`src/rtl/ex_csa_resolve_pkg.sv`:
```
// rtl/ex_csa_resolve_pkg.sv - shared types, defaults and helpers for the carry-save resolver
package ex_csa_pkg;

  // Resolver FSM states
  typedef enum logic [1:0] {
    ST_IDLE = 2'd0,
    ST_BUSY = 2'd1,
    ST_DONE = 2'd2
  } csa_state_e;

  localparam int unsigned CSA_WIDTH_DEF = 64;
  localparam int unsigned CSA_CHUNK_DEF = 16;

  // Width of the chunk index counter; never narrower than one bit
  function automatic int unsigned csa_idx_width(input int unsigned nchunk);
    return (nchunk > 1) ? $clog2(nchunk) : 1;
  endfunction

endpackage

```
`src/rtl/ex_csa_resolve_chunk.sv`:
```
// rtl/ex_csa_resolve_chunk.sv - combinational CHUNK-bit adder with carry in/out
module ex_csa_resolve_chunk #(
  parameter int unsigned CHUNK = 16
) (
  input  logic [CHUNK-1:0] a,
  input  logic [CHUNK-1:0] b,
  input  logic             cin,
  output logic [CHUNK-1:0] sum,
  output logic             cout
);

  logic [CHUNK:0] total;

  // One extra bit of headroom captures the carry out of the chunk
  always_comb begin
    total = {1'b0, a} + {1'b0, b} + {{CHUNK{1'b0}}, cin};
    sum   = total[CHUNK-1:0];
    cout  = total[CHUNK];
  end

endmodule

```
`src/rtl/ex_csa_resolve.sv`:
```
// rtl/ex_csa_resolve.sv - multi-cycle carry-save to binary resolver (optional flags: EX_CSA_RESOLVE_FLAGS_EN)
module ex_csa_resolve
  import ex_csa_pkg::*;
#(
  parameter int unsigned WIDTH = CSA_WIDTH_DEF,
  parameter int unsigned CHUNK = CSA_CHUNK_DEF
) (
  input  logic             clock,
  input  logic             reset,
  input  logic             in_valid,
  output logic             in_ready,
  input  logic [WIDTH-1:0] in_p,
  input  logic [WIDTH-1:0] in_q,
  output logic             out_valid,
  input  logic             out_ready,
`ifdef EX_CSA_RESOLVE_FLAGS_EN
  output logic             out_cout,
  output logic             out_zero,
`endif
  output logic [WIDTH-1:0] out_res
);

  localparam int unsigned NCHUNK = WIDTH / CHUNK;
  localparam int unsigned IDXW   = csa_idx_width(NCHUNK);
  localparam logic [IDXW-1:0] LAST_IDX = IDXW'(NCHUNK - 1);

  if ((WIDTH % CHUNK) != 0) begin : g_bad_cfg
    $error("ex_csa_resolve: WIDTH must be a multiple of CHUNK");
  end

  csa_state_e       state_q, state_d;
  logic [IDXW-1:0]  idx_q, idx_d;
  logic             carry_q, carry_d;
  logic [WIDTH-1:0] p_q, p_d;
  logic [WIDTH-1:0] qs_q, qs_d;
  logic [WIDTH-1:0] res_q, res_d;
`ifdef EX_CSA_RESOLVE_FLAGS_EN
  logic             qtop_q, qtop_d;
  logic             cout_q, cout_d;
  logic             zero_q, zero_d;
`else
  logic             unused_qtop;
  assign unused_qtop = in_q[WIDTH-1];
`endif

  logic [WIDTH-1:0] qs_in;
  logic [CHUNK-1:0] ch_a, ch_b, ch_sum;
  logic             ch_cin, ch_cout;
  logic             done_accept;

  // Q[i] has weight 2^(i+1); the top bit falls off here and only feeds carry-out
  assign qs_in       = {in_q[WIDTH-2:0], 1'b0};
  assign done_accept = (state_q == ST_DONE) && out_ready && in_valid;

  // Adder operand mux: the current chunk of the held pair, or chunk 0 of a new pair
  // taken on the DONE handshake so back-to-back pairs need no bubble cycle
  always_comb begin
    ch_a   = p_q[idx_q*CHUNK +: CHUNK];
    ch_b   = qs_q[idx_q*CHUNK +: CHUNK];
    ch_cin = carry_q;
    if (done_accept) begin
      ch_a   = in_p[CHUNK-1:0];
      ch_b   = qs_in[CHUNK-1:0];
      ch_cin = 1'b0;
    end
  end

  ex_csa_resolve_chunk #(
    .CHUNK (CHUNK)
  ) u_chunk (
    .a    (ch_a),
    .b    (ch_b),
    .cin  (ch_cin),
    .sum  (ch_sum),
    .cout (ch_cout)
  );

  // Next-state, datapath updates and handshake outputs
  always_comb begin
    state_d   = state_q;
    idx_d     = idx_q;
    carry_d   = carry_q;
    p_d       = p_q;
    qs_d      = qs_q;
    res_d     = res_q;
`ifdef EX_CSA_RESOLVE_FLAGS_EN
    qtop_d    = qtop_q;
    cout_d    = cout_q;
    zero_d    = zero_q;
`endif
    in_ready  = 1'b0;
    out_valid = 1'b0;

    case (state_q)
      ST_IDLE: begin
        in_ready = 1'b1;
        if (in_valid) begin
          p_d     = in_p;
          qs_d    = qs_in;
          carry_d = 1'b0;
          idx_d   = '0;
          state_d = ST_BUSY;
`ifdef EX_CSA_RESOLVE_FLAGS_EN
          qtop_d  = in_q[WIDTH-1];
          cout_d  = 1'b0;
          zero_d  = 1'b1;
`endif
        end
      end

      ST_BUSY: begin
        res_d[idx_q*CHUNK +: CHUNK] = ch_sum;
        carry_d = ch_cout;
`ifdef EX_CSA_RESOLVE_FLAGS_EN
        zero_d  = zero_q && (ch_sum == '0);
`endif
        if (idx_q == LAST_IDX) begin
          idx_d   = '0;
          state_d = ST_DONE;
`ifdef EX_CSA_RESOLVE_FLAGS_EN
          cout_d  = ch_cout | qtop_q;
`endif
        end else begin
          idx_d = idx_q + 1'b1;
        end
      end

      ST_DONE: begin
        out_valid = 1'b1;
        in_ready  = out_ready;
        if (out_ready) begin
          if (in_valid) begin
            p_d              = in_p;
            qs_d             = qs_in;
            res_d[CHUNK-1:0] = ch_sum;
            carry_d          = ch_cout;
`ifdef EX_CSA_RESOLVE_FLAGS_EN
            qtop_d           = in_q[WIDTH-1];
            zero_d           = (ch_sum == '0);
`endif
            if (LAST_IDX == '0) begin
              state_d = ST_DONE;
`ifdef EX_CSA_RESOLVE_FLAGS_EN
              cout_d  = ch_cout | in_q[WIDTH-1];
`endif
            end else begin
              idx_d   = IDXW'(1);
              state_d = ST_BUSY;
            end
          end else begin
            state_d = ST_IDLE;
          end
        end
      end

      default: state_d = ST_IDLE;
    endcase
  end

  // State and datapath registers; reset discards any result in flight
  always_ff @(posedge clock or negedge reset) begin
    if (!reset) begin
      state_q <= ST_IDLE;
      idx_q   <= '0;
      carry_q <= 1'b0;
      p_q     <= '0;
      qs_q    <= '0;
      res_q   <= '0;
`ifdef EX_CSA_RESOLVE_FLAGS_EN
      qtop_q  <= 1'b0;
      cout_q  <= 1'b0;
      zero_q  <= 1'b0;
`endif
    end else begin
      state_q <= state_d;
      idx_q   <= idx_d;
      carry_q <= carry_d;
      p_q     <= p_d;
      qs_q    <= qs_d;
      res_q   <= res_d;
`ifdef EX_CSA_RESOLVE_FLAGS_EN
      qtop_q  <= qtop_d;
      cout_q  <= cout_d;
      zero_q  <= zero_d;
`endif
    end
  end

  assign out_res  = res_q;
`ifdef EX_CSA_RESOLVE_FLAGS_EN
  assign out_cout = cout_q;
  assign out_zero = zero_q;
`endif

endmodule

```
`config.mk`:
```
export PLATFORM = ihp-sg13g2
export DESIGN_NAME = ex_csa_resolve
export DESIGN_NICKNAME = d
export VERILOG_FILES = /design/src/rtl/ex_csa_resolve_pkg.sv /design/src/rtl/ex_csa_resolve_chunk.sv /design/src/rtl/ex_csa_resolve.sv
export SDC_FILE = /design/constraint.sdc
export NUM_CORES = 1
export LEC_CHECK = 0
export BUFFER_PORTS_ARGS = -buffer_cell sg13g2_buf_2
export CAP_MARGIN = 25
export CORE_MARGIN = 30
export CORE_UTILIZATION = 60
export CTS_CLUSTER_DIAMETER = 50
export CTS_CLUSTER_SIZE = 5
export DETAILED_ROUTE_END_ITERATION = 10
export PLACE_DENSITY = 0.87
export SLEW_MARGIN = 20
export SYNTH_ARGS = -nofsm -noshare
export SYNTH_HDL_FRONTEND = slang
export SYNTH_SLANG_ARGS = --single-unit
export TNS_END_PERCENT = 30
```
`constraint.sdc`:
```
create_clock -name clock -period 4.45 [get_ports clock]
set_input_delay 0.6675 -clock clock [delete_from_list [all_inputs] [get_ports clock]]
set_output_delay 0.6675 -clock clock [all_outputs]
set_load 0.01 [all_outputs]
```
* Yosys cells after proc, flatten, opt, wreduce, memory -nomap -nowiden
Cells that the tools add are included.
** Storage, ports and cells
- Register bits after elaboration :: 197
- Bits of input ports :: 132
- Output and inout port bits :: 66
** Operators by class
- $add $sub $neg :: 4
- Equal/unequal tests :: 7
- Shift operators :: 4
- Mux-type cells :: 28
- Reductions and logical operators :: 10
** Operators with widths (number)
- $mux 64 :: 4
- $pmux 64 s2 :: 2
- $shiftx 64x7->16 :: 2
- $bwmux 64 :: 1
- $mux 16 :: 4
- $shift 16x34->64 const A :: 1
- $shiftx 16x34->64 :: 1
- $neg 6->34 :: 1
- $pmux 16 s2 :: 1
- $add 16x16->17 :: 1
- $add 17x1->17 :: 1
- $mux 2 :: 6
- $pmux 2 s3 :: 2
- $ne 2x2->1 const B :: 4
- $mux 1 :: 6
- $reduce_and 3->1 :: 2
- $eq 2x2->1 const B :: 2
- $reduce_and 4->1 :: 1
- $reduce_bool 2->1 :: 2
- $pmux 1 s3 :: 1
- $reduce_bool 3->1 :: 1
- $add 2x1->2 const B :: 1
- $eq 2x1->1 const B :: 1
- $logic_and 1x1->1 :: 2
- other kinds (3) :: 3

* Depth between registers and ports, before layout
Gate-level depths: netlist of the first run.
- Depth after elaboration :: 9
- Mapped depth :: 16
- Mapped depth without buffers :: 11

* Modules after synthesis
Synthesis of the first run repeated with hierarchy kept, for this count alone.
** Second synthesis, totals
- Cell total of the unflattened synthesis :: 676
- Area, all modules :: 17682.9 um2
** By module, submodules not included
- ex_csa_resolve :: times used 1, cells each 563, area an instance 16447.4 um2, sequential area each 9601.8 um2
- ex_csa_resolve_chunk :: times used 1, cells each 113, area an instance 1235.5 um2, sequential area each 0.0 um2

* Worst setup path before layout of the first run
Ideal clock, no wire load.
- Path type :: input to register
- Start point :: input out_ready
- End point :: register res_q[40], in the netlist out_res[40]
- Library setup time :: 0.118 ns
- Arrival time :: 2.162 ns
- Data required time :: 4.332 ns
- Slack :: 2.170 ns
- Cell stages on the path :: 12
- Path buffers :: 2
- Path through :: and2_1 buf_1 nand2_2 buf_8 mux2_1 o21ai_1 a21o_1 a221oi_1 nand2_1 a221oi_1 xnor2_1 mux2_1
** Between the ends
- Word-level cells in the longest chain between the ends :: 7
- Elaborated cells between the ends (all ways) :: 9
- Those cells by class :: 2 x add/sub; 1 x shift; 4 x mux; 2 x reduce/logical
** RTL lines
- start: declaration :: line ex_csa_resolve.sv:15 : input logic out_ready,
- $logic_and 1x1->1 * (2 in a row) :: line ex_csa_resolve.sv:53 : assign done_accept = (state_q == ST_DONE) && out_ready && in_valid;
- $mux 16 :: line ex_csa_resolve.sv:61 : if (done_accept) begin
- $add 16x16->17 :: line ex_csa_resolve_chunk.sv:16 : total = {1'b0, a} + {1'b0, b} + {{CHUNK{1'b0}}, cin};
- $add 17x1->17 * :: line ex_csa_resolve_chunk.sv:16
- $shiftx 16x34->64 * :: line ex_csa_resolve.sv:112 : res_d[idx_q*CHUNK +: CHUNK] = ch_sum;
- $bwmux 64 * :: line ex_csa_resolve.sv:112
- end signal: assignment :: line ex_csa_resolve.sv:180 : res_q <= res_d;
- end: declaration :: line ex_csa_resolve.sv:36 : logic [WIDTH-1:0] res_q, res_d;
Every way passes the cells marked *; elsewhere a longest branch is shown, timed or not.
A chain may end at the register's enable or synchronous reset.

* Worst setup path after layout of the first run
- Start point :: register idx_q[1]
- End point :: register res_q[30], in the netlist out_res[30]
** Between the ends
- Word-level cells in the longest chain between the ends :: 6
- Elaborated cells between the ends (all ways) :: 10
- Those cells by class :: 3 x add/sub; 4 x shift; 3 x mux
** RTL lines
- start: declaration :: line ex_csa_resolve.sv:32 : logic [IDXW-1:0] idx_q, idx_d;
- start signal: assignment :: line ex_csa_resolve.sv:176 : idx_q <= idx_d;
- $shiftx 64x7->16, on equally long branches :: line ex_csa_resolve.sv:58, ex_csa_resolve.sv:59
- $mux 16 :: line ex_csa_resolve.sv:61
- $add 16x16->17 :: line ex_csa_resolve_chunk.sv:16
- $add 17x1->17 :: line ex_csa_resolve_chunk.sv:16
- $shiftx 16x34->64 :: line ex_csa_resolve.sv:112
- $bwmux 64 * :: line ex_csa_resolve.sv:112
Marks and branches as above.

==> results of run 1 <==
-- cells in the final DEF, fill, tap and decap left out, types with 12 or more instances in the layout --
master / instances
o21ai_1: 37
buf_1: 83
nor2_1: 42
and2_1: 14
dfrbpq_1: 196
inv_1: 15
a21oi_1: 41
buf_8: 33
mux4_1: 31
buf_16: 16
xnor2_1: 23
buf_2: 197
a21o_1: 12
nand2_1: 39
mux2_1: 186
-- state kept, by name, summed over array words and instances, names as in the netlist --
name	flops
carry_q	1
idx_q	2
out_res	64
p_q	64
qs_q	63
state_q	2
-- worst max-delay path: stages, from the launching register on --
cell and delay (ps):
dfrbpq_1 180, buf_1 220, buf_1 280, buf_1 260, mux4_1 200, o21ai_1 80, nand4_1 250, a221oi_1 230
a21oi_1 80, a21oi_2 160, a22oi_1 130, nor4_2 200, xor2_1 270, a21oi_1 110
-- final timing paths --
| kind | start | endpoint | slack [ps] | cells past startpoint |
|---|---|---|---|---|
| worst max-delay path | idx_q[1]$_DFFE_PN0P_ | out_res[30]$_DFFE_PN0P_ | 1660 | 13 |
| worst min-delay path | out_res[46]$_DFFE_PN0P_ | out_res[46]$_DFFE_PN0P_ | 280 | 2 |
| worst max register to register | idx_q[1]$_DFFE_PN0P_ | out_res[30]$_DFFE_PN0P_ | 1660 | 13 |
| worst min register to register | out_res[46]$_DFFE_PN0P_ | out_res[46]$_DFFE_PN0P_ | 280 | 2 |
| max in group asynchronous | reset | out_res[28]$_DFFE_PN0P_ | 2780 | 6 |
| min in group asynchronous | reset | qs_q[34]$_DFFE_PN0P_ | 530 | 1 |
-- kinds of logic after synthesis --
kind of cell,after synthesis,share of synthesized area (%)
flops,196,55.0
xor+xnor,32,2.66
compound gates,106,6.13
mux,217,26.1
buf+inv,62,3.88
simple gates,132,6.25
-- routing by layer --
metal	global-route usage [%]	up-vias	wire length, um
Metal1	-	3438	-
Metal2	20.7	3036	17800
Metal3	14.7	152	17000
Metal4	0	0	780
Metal5	0	-	0
-- final cells by class --
| cell class | instances | area share [%] |
|---|---|---|
| Sequential cell | 196 | 46.2 |
| Multi-Input combinational cell | 487 | 34.6 |
| Timing Repair Buffer | 280 | 11.5 |
| Clock buffer | 49 | 7.24 |
| Inverter | 12 | 0.376 |
| Clock inverter | 4 | 0.105 |
-- cell usage after synthesis --
library cell / n / area share [%]
a21oi_1: 41 / 2.1
buf_16: 2 / 0.52
xor2_1: 9 / 0.75
nand2_2: 1 / 0.062
inv_1: 11 / 0.34
nand4_1: 6 / 0.37
buf_1: 31 / 1.3
mux4_1: 31 / 6.8
nand2b_1: 2 / 0.10
buf_8: 7 / 0.95
buf_4: 5 / 0.42
nand3_1: 10 / 0.52
o21ai_1: 37 / 1.9
a21o_1: 12 / 0.87
nor4_1: 3 / 0.19
nor3_1: 3 / 0.16
xnor2_1: 23 / 1.9
inv_8: 1 / 0.10
nand2b_2: 1 / 0.083
and2_1: 14 / 0.73
a22oi_1: 6 / 0.37
nand3b_1: 1 / 0.073
dfrbpq_1: 196 / 55
mux2_1: 186 / 19
nor2_1: 42 / 1.7
a221oi_1: 8 / 0.67
nand2_1: 39 / 1.6
nor2b_1: 4 / 0.21
buf_2: 5 / 0.26
or2_1: 5 / 0.26
nor4_2: 1 / 0.12
a21oi_2: 2 / 0.17
-- through the flow --
step / worst slack, ps / hold WS, ps / cell area (um^2)
final: 1660 / 284 / 20800
after global routing: 1440 / 298 / 20800
after CTS: 1640 / 283 / 20800
after detailed placement: 1380 / 275 / 19300
after global placement: 1470 / 272 / 19300
after floorplan: 2170 / 288 / 17500
==> results.tsv, run 1 <==
metric	value	unit
Critical Path RT	4690	ps
Die Footprint	53200	um^2
outcome	finished with violations	
total CTS buffers	49	
H-tree levels	5	
total track usage	8.69	%
Yosys cell types	32	
CTS root buf	buf_8	
total grt overflow	0	
Die Ht	231	um
die width	231	um
max-fanout violation count	1	
fraction of layout cells with a size suffix above 1	24.5	%
Seq cells post-synth	196	
ant diodes	0	
Clock Sinks	196	
fin. max-slew vios	0	
Worst-Margin Slew	423	ps
drt via density	6.45	
max_cap viols	0	
Crit Path Max Fanout	8	
clock-pin transition on the worst setup and hold timing paths	30	ps
violated checks	max-fanout violations	
final core occ	71.9	%
Vias	6626	
Rel. slew slack	83.1	%
register area	9600	um^2
sequential fraction of the synthesis area	55.0	%
RePlAce Congestion	0.572	
average wire per standard cell	34.6	um
placed insts	975	
FP Rows	45	
area of the core	28900	um^2
I/O pin count	198	
hold_buf cts	0	
largest net degree at the start of global routing	17	
Critical Path End Type	flip-flop	
CTS tree	built	
Mean Syn Cell Area	23.4	um^2
post-CTS setup buffers	0	
syn_nets	877	
Post-Route WL	35.6	mm
post-route setup TNS	0	ps
Mapped Area	17500	um^2
non-filler cells in the finished layout	1028	
Area Growth Syn to Fin	19.0	%
Bufs on Longest Clock Path	3	
Port Buffer Count	196	
antenna violations before repair	0	
Clock Latency Late Sink	370	ps
post-detailed-route count of antenna-violating nets	0	
warning count from the yosys run	1	
synthesized instance count	745	
number of DRC markers in iteration 0	274	
final hold vios	0	
fin nets	1158	
RSZ-0062 raised after global routing	false	
DRC viols	0	
post-cts gate resize count	0	
final setup fails	0	
tap cell instance count	0	
Setup Crit Path Kind	reg2reg	
Setup crit start kind	flip-flop	
Final Skew	10.4	ps
critical path arrival	3030	ps
HPWL after DPL	28.6	mm
Initial Utilization	60.4	%
first-pass GRT wire length	52.5	mm
drt pass-1 iters	4	
final worst-path cycle share	62.8	%
HP Class	reg2reg	
fin crit period	2790	ps
maximum clock rate	358	MHz
Fillers	1159	
vias in the first global route	7062	
multi-input logic area	7180	um^2
Power of run 1 is not shown: default switching activity piles up to over one toggle a cycle in this logic, so the estimate is an artifact.
==> inputs of run 2 (changes only) <==
--- a/config.mk
+++ b/config.mk
@@ -5,14 +5,15 @@
 export SDC_FILE = /design/constraint.sdc
 export NUM_CORES = 1
 export LEC_CHECK = 0
+export ABC_AREA = 1
 export BUFFER_PORTS_ARGS = -buffer_cell sg13g2_buf_2
 export CAP_MARGIN = 25
 export CORE_MARGIN = 30
-export CORE_UTILIZATION = 60
+export CORE_UTILIZATION = 55
 export CTS_CLUSTER_DIAMETER = 50
 export CTS_CLUSTER_SIZE = 5
 export DETAILED_ROUTE_END_ITERATION = 10
-export PLACE_DENSITY = 0.87
+export PLACE_DENSITY = 0.82
 export SLEW_MARGIN = 20
 export SYNTH_ARGS = -nofsm -noshare
 export SYNTH_HDL_FRONTEND = slang
==> constraint.sdc (replaced) <==
create_clock -name clock -period 2.85 [get_ports clock]
set_input_delay 0.4275 -clock clock [delete_from_list [all_inputs] [get_ports clock]]
set_output_delay 0.4275 -clock clock [all_outputs]
set_load 0.01 [all_outputs]
==> run 2 against run 1 <==
Against the previous run: the run still ends with max-fanout violations unresolved; count of clock-buffer cells in the layout unchanged; sequential share of layout area increased by 0.87 points; setup slack got worse by 1400 ps; area after synthesis decreased by 4.1%; critical endpoint unchanged; highest routed layer unchanged.
==> results.tsv, run 2 <==
metric	value	unit	change
outcome	finished with violations		
violated checks	max-fanout violations		
final hold vios	0		unchanged
largest family of logic cells by synthesized area	simple AND/OR/NAND/NOR gates		
fin crit period	2620	ps	-176 ps
Setup Crit Path Kind	reg2reg		
syn_nets	1063		+21%
Port Buffer Count	196		unchanged
hold depth	3		+1
Seq cells post-synth	196		unchanged
HP Class	in2reg		
post-synthesis compound-gate area fraction	8.72	%	+2.6 points
Synth top area share	57.4	%	+2.4 points
total track usage	8.89	%	+0.20 points
Routed Metal2 length	18.7	mm	+4.7%
sequential fraction of the synthesis area	57.4	%	+2.4 points
synth cell count leaders	dfrbpq_1 (196), nand2_1 (171), nor2_1 (100)		
final setup fails	0		unchanged
post-route setup TNS	0	ps	unchanged
total grt overflow	0		unchanged
max_cap viols	0		unchanged
CTS root buf	buf_8		
DRC viols	0		unchanged
number of DRC markers in iteration 0	348		+27%
leading cell type in the layout, fill and taps excluded	buf_2		
crit path cell chain	inv_2 > nor2_2 > buf_1 > buf_1 > buf_1 > nand2_1 > and3_1 > a22oi_1 > inv_1 > nand2_1 > nand2_1 > nor2_1 > nand2_2 > nand2_2 > nand2_2 > nand2_2 > nand3_1 > nand2_1 > nand3_1 > nand2_1 > nand2_2 > xnor2_1 > a21oi_1		
mux contribution to synthesized area	10.7	%	-15 points
H-tree levels	5		unchanged
Bufs on Longest Clock Path	3		unchanged
HPWL after DPL	29.2	mm	+2.1%
R2R setup slack	230	ps	-1420 ps
synthesized instance count	931		+25%
Area Growth Syn to Fin	21.9	%	
Mean Syn Cell Area	18.0	um^2	-23%
clock-pin transition on the worst setup and hold timing paths	30	ps	about the same
Die Ht	234	um	+1.7%
die width	234	um	+1.7%
RR Startpoint	idx_q[1]$_DFFE_PN0P_		
fin. max-slew vios	0		unchanged
post-cts gate resize count	0		unchanged
final worst-path cycle share	91.8	%	+29 points
Rel. slew slack	87.0	%	+3.9 points
synth top area cells	dfrbpq_1 (57%), mux2_1 (11%), nand2_1 (7.4%)		
warning count from the yosys run	1		unchanged
Clock Latency Late Sink	390	ps	+20 ps
antenna violations before repair	0		unchanged
WL Metal3	17.3	mm	+1.9%
total CTS buffers	49		unchanged
area of the core	30200	um^2	+4.5%
FP Rows	46		+2.2%
XOR/XNOR Fraction of Synth Area	1.13	%	-1.5 points
Hold EP	p_q[16]$_DFFE_PN0P_		
Vias	7285		+9.9%
Mapped Area	16700	um^2	-4.1%
Worst-Margin Slew	326	ps	-96.6 ps
Hold WS	232	ps	-51.5 ps
post-synthesis simple-gate area fraction	17.6	%	+11 points
max-fanout violation count	1		unchanged
cell with the most instances after synthesis	dfrbpq_1		
Critical Path RT	3100	ps	-1590 ps
RePlAce Congestion	0.566		-0.96%
fraction of layout cells with a size suffix above 1	23.4	%	-1.1 points
tap cell instance count	0		unchanged
largest net degree at the start of global routing	17		unchanged
Metal4 wire len	893	um	+14%
critical path arrival	2870	ps	-160 ps
Final Skew	17.7	ps	+7.32 ps
Register-to-Register Path Depth	23		+10
I/O pin count	198		unchanged
fin nets	1370		+18%
post-CTS setup buffers	0		unchanged
slowest cell on the critical path	dfrbpq_1		
CTS tree	built		
Crit Path Max Fanout	8		unchanged
post-synth top area cell	dfrbpq_1		
Yosys cell types	30		-6.3%
post-layout instance area	20400	um^2	-1.8%
drt pass-1 iters	4		unchanged
Critical Path End Type	flip-flop		
Crit path largest cell delay	250	ps	-30 ps
Initial Utilization	55.4	%	-5.0 points
first-pass GRT wire length	54.9	mm	+4.6%
Hold Startpoint	in_p[16]		
Post-Route WL	36.8	mm	+3.6%
commonest non-fill, non-tap cells in the layout	buf_2 (197), dfrbpq_1 (195), nand2_1 (171), buf_1 (106), nor2_1 (100)		
Top FF cell, synth	dfrbpq_1		
Setup crit start kind	flip-flop		
drt via density	5.88		-8.9%
RSZ-0062 raised after global routing	false		
Placed Area	18900	um^2	-2.0%
hold_buf cts	0		unchanged
average wire per standard cell	29.7	um	-14%
r2r endpoint	out_res[30]$_DFFE_PN0P_		
Die Footprint	55000	um^2	+3.4%
post-detailed-route count of antenna-violating nets	0		unchanged
vias in the first global route	7731		+9.5%
Clock Sinks	196		unchanged
ant diodes	0		unchanged
maximum clock rate	382	MHz	+6.7%
[run 2: cell count changes in the layout (fill, tap and decap cells not counted), moves of 23 or more]
cell,before,now
a21oi_1,41,83
buf_1,83,106
inv_1,15,52
mux2_1,186,99
mux4_1,31,0
nand2_1,39,171
nand2_2,1,25
nor2_1,42,100
[run 2: worst max-delay path by stage]
stage | start | endpoint | slack (ps) | cells past startpoint
after floorplan | out_ready | out_res[31]$_DFFE_PN0P_ | 640 | 24
after detailed placement | in_valid | out_res[30]$_DFFE_PN0P_ | 120 | 28
after global routing | idx_q[1]$_DFFE_PN0P_ | out_res[30]$_DFFE_PN0P_ | 4 | 28
after global placement | in_valid | out_res[62]$_DFFE_PN0P_ | 200 | 28
after CTS | idx_q[0]$_DFFE_PN0P_ | out_res[30]$_DFFE_PN0P_ | 280 | 27
final | idx_q[1]$_DFFE_PN0P_ | out_res[30]$_DFFE_PN0P_ | 230 | 23
[run 2: worst max-delay path: cells and delay by family, from the launching register on]
kind | cells | cell delay (ps)
buffers and inverters | 5 | 670
AOI/OAI and AO/OA | 2 | 230
and+or+nand+nor | 15 | 1110
DFF | 1 | 250
xor gates and xnor gates | 1 | 210
[run 2: layout make-up]
type | instances | area [um^2]
fillers | 1386 | 9820
flip-flops and latches | 196 | 9600
multi-input cells | 634 | 6380
repair buffers | 304 | 2580
clock buffers | 49 | 1500
inverters | 53 | 301
clock inverters | 4 | 21.8
[run 2: kinds of logic (layout without fill, tap and decap cells)]
group	count (synthesis)	in the layout
buf+inv	101	410
simple gates	367	367
mux	99	99
flops	196	196
compound gates	155	155
xor+xnor	13	13
[run 2: layer usage]
layer / up-vias / share of wire [%] / global-route usage [%]
Metal5: - / 0 / 0
Metal4: 0 / 2.4 / 0.167
Metal3: 147 / 47 / 14.8
Metal2: 3279 / 51 / 21.2
Metal1: 3859 / - / -
[run 2: stage by stage]
step,std cells,setup WS [ps],utilization (%)
floorplan,931,637,-
global placement,1187,197,62.4
detailed placement,1187,122,62.4
CTS,1240,282,67.5
global route,1240,3.55,67.5
finish,1240,234,67.5
Power of run 2 is left out for the same reason.
==> inputs of run 3 (changes only) <==
--- a/config.mk
+++ b/config.mk
@@ -5,11 +5,10 @@
 export SDC_FILE = /design/constraint.sdc
 export NUM_CORES = 1
 export LEC_CHECK = 0
-export ABC_AREA = 1
 export BUFFER_PORTS_ARGS = -buffer_cell sg13g2_buf_2
 export CAP_MARGIN = 25
 export CORE_MARGIN = 30
-export CORE_UTILIZATION = 55
+export CORE_UTILIZATION = 56
 export CTS_CLUSTER_DIAMETER = 50
 export CTS_CLUSTER_SIZE = 5
 export DETAILED_ROUTE_END_ITERATION = 10
==> run 3 against run 2 <==
Against the previous run: the run still ends with max-fanout violations unresolved; core utilization increased by 0.63 points; critical path depth decreased by 12; maximum frequency increased by 7.1%; die area increased by 1.8%; critical path type unchanged; critical endpoint unchanged.
==> results.tsv, run 3 (synthesized netlist as in run 1, its figures left out) <==
metric	value	unit	change
R2R setup slack	410	ps	+170 ps
leading cell type in the layout, fill and taps excluded	buf_2		
HP Class	in2reg		
Crit path largest cell delay	310	ps	+60 ps
vias in the first global route	7194		-6.9%
clock-pin transition on the worst setup and hold timing paths	30	ps	about the same
Crit Path Max Fanout	8		unchanged
final hold vios	0		unchanged
fin crit period	2440	ps	-174 ps
Die Ht	237	um	+0.91%
Initial Utilization	57.0	%	+1.6 points
critical path arrival	2680	ps	-190 ps
post-cts gate resize count	0		unchanged
RSZ-0062 raised after global routing	false		
Critical Path End Type	flip-flop		
post-route setup TNS	0	ps	unchanged
Clock Latency Late Sink	370	ps	-20 ps
Setup crit start kind	flip-flop		
H-tree levels	5		unchanged
ant diodes	0		unchanged
Area Growth Syn to Fin	19.5	%	
largest net degree at the start of global routing	17		unchanged
CP bufs+invs	1		-4
cell family with most CP delay	compound AO/OA/AOI/OAI gates		
RePlAce Congestion	0.546		-3.6%
area of the core	30600	um^2	+1.4%
Vias	6601		-9.4%
total grt overflow	0		unchanged
post-detailed-route count of antenna-violating nets	0		unchanged
drt via density	6.39		+8.8%
HPWL after DPL	29.1	mm	-0.31%
maximum clock rate	410	MHz	+7.1%
total CTS buffers	49		unchanged
outcome	finished with violations		
post-CTS setup buffers	0		unchanged
CTS root buf	buf_8		
I/O pin count	198		unchanged
most used cell, CP	a21oi_1		
fin nets	1163		-15%
final worst-path cycle share	85.7	%	-6.1 points
fraction of layout cells with a size suffix above 1	25.4	%	+2.0 points
Die Footprint	56000	um^2	+1.8%
violated checks	max-fanout violations		
Critical Path RT	3090	ps	about the same
crit path cell chain	buf_1 > mux4_1 > o21ai_1 > nand4_1 > a221oi_1 > a21oi_1 > a21oi_2 > a22oi_1 > nor4_2 > xor2_1 > a21oi_1		
Clock Sinks	196		unchanged
commonest non-fill, non-tap cells in the layout	buf_2 (203), dfrbpq_1 (196), mux2_1 (186), buf_1 (78), nor2_1 (42)		
final setup fails	0		unchanged
Final Skew	6.49	ps	-11.2 ps
drt pass-1 iters	4		unchanged
Worst-Margin Slew	433	ps	+107 ps
Rel. slew slack	82.7	%	-4.2 points
CTS tree	built		
fin. max-slew vios	0		unchanged
antenna violations before repair	0		unchanged
Port Buffer Count	196		unchanged
die width	237	um	+0.91%
Bufs on Longest Clock Path	3		unchanged
first-pass GRT wire length	53.2	mm	-3.1%
FP Rows	46		unchanged
Fillers	1334		-3.8%
Post-Route WL	36.1	mm	-1.9%
number of DRC markers in iteration 0	235		-32%
total track usage	8.48	%	-0.41 points
average wire per standard cell	35.0	um	+18%
max_cap viols	0		unchanged
slowest cell on the critical path	buf_1		
Hold WS	223	ps	-9.35 ps
max-fanout violation count	1		unchanged
tap cell instance count	0		unchanged
DRC viols	0		unchanged
Setup Crit Path Kind	reg2reg		
hold_buf cts	0		unchanged
run 3: layer usage:
| layer | global-route usage, % | wire [um] | share of wire, % | vias to the layer above |
|---|---|---|---|---|
| Metal1 | - | - | - | 3453 |
| Metal2 | 20.1 | 18200 | 50 | 3057 |
| Metal3 | 14.4 | 17300 | 48 | 91 |
| Metal4 | 0 | 640 | 1.8 | 0 |
| Metal5 | 0 | 0 | 0 | - |
run 3: metrics by stage:
stage / cell area (um^2) / worst slack, ps / util (%) / cells
after floorplan: 17500 / 810 / - / 745
after global placement: 19300 / 335 / 63.2 / 980
after detailed placement: 19300 / 314 / 63.2 / 980
after CTS: 20900 / 391 / 68.1 / 1033
after global routing: 20900 / 224 / 68.1 / 1033
final: 20900 / 408 / 68.1 / 1033
run 3: worst reg2reg max path, stage by stage (launching register included):
cell and delay, ps:
dfrbpq_1 270, buf_1 310, mux4_1 230, o21ai_1 90, nand4_1 270, a221oi_1 220
a21oi_1 80, a21oi_2 150, a22oi_1 120, nor4_2 180, xor2_1 280, a21oi_1 120
run 3: final cells by class:
| cell class | count | area [um^2] | area share (%) |
|---|---|---|---|
| Clock inverter | 4 | 21.8 | 0.104 |
| Sequential cell | 196 | 9600 | 46.0 |
| Timing Repair Buffer | 285 | 2480 | 11.9 |
| Multi-Input combinational cell | 487 | 7180 | 34.4 |
| Inverter | 12 | 78.0 | 0.374 |
| Clock buffer | 49 | 1500 | 7.21 |
run 3: worst paths after layout:
path	startpoint	to	cells after the start
worst max register to register	idx_q[1]$_DFFE_PN0P_	out_res[30]$_DFFE_PN0P_	11
min in group asynchronous	reset	p_q[23]$_DFFE_PN0P_	1
max in group asynchronous	reset	out_res[46]$_DFFE_PN0P_	5
worst max-delay path	idx_q[1]$_DFFE_PN0P_	out_res[30]$_DFFE_PN0P_	11
worst min register to register	out_res[39]$_DFFE_PN0P_	out_res[39]$_DFFE_PN0P_	2
worst min-delay path	in_q[31]	qs_q[32]$_DFFE_PN0P_	3
Power of run 3 is left out for the same reason.
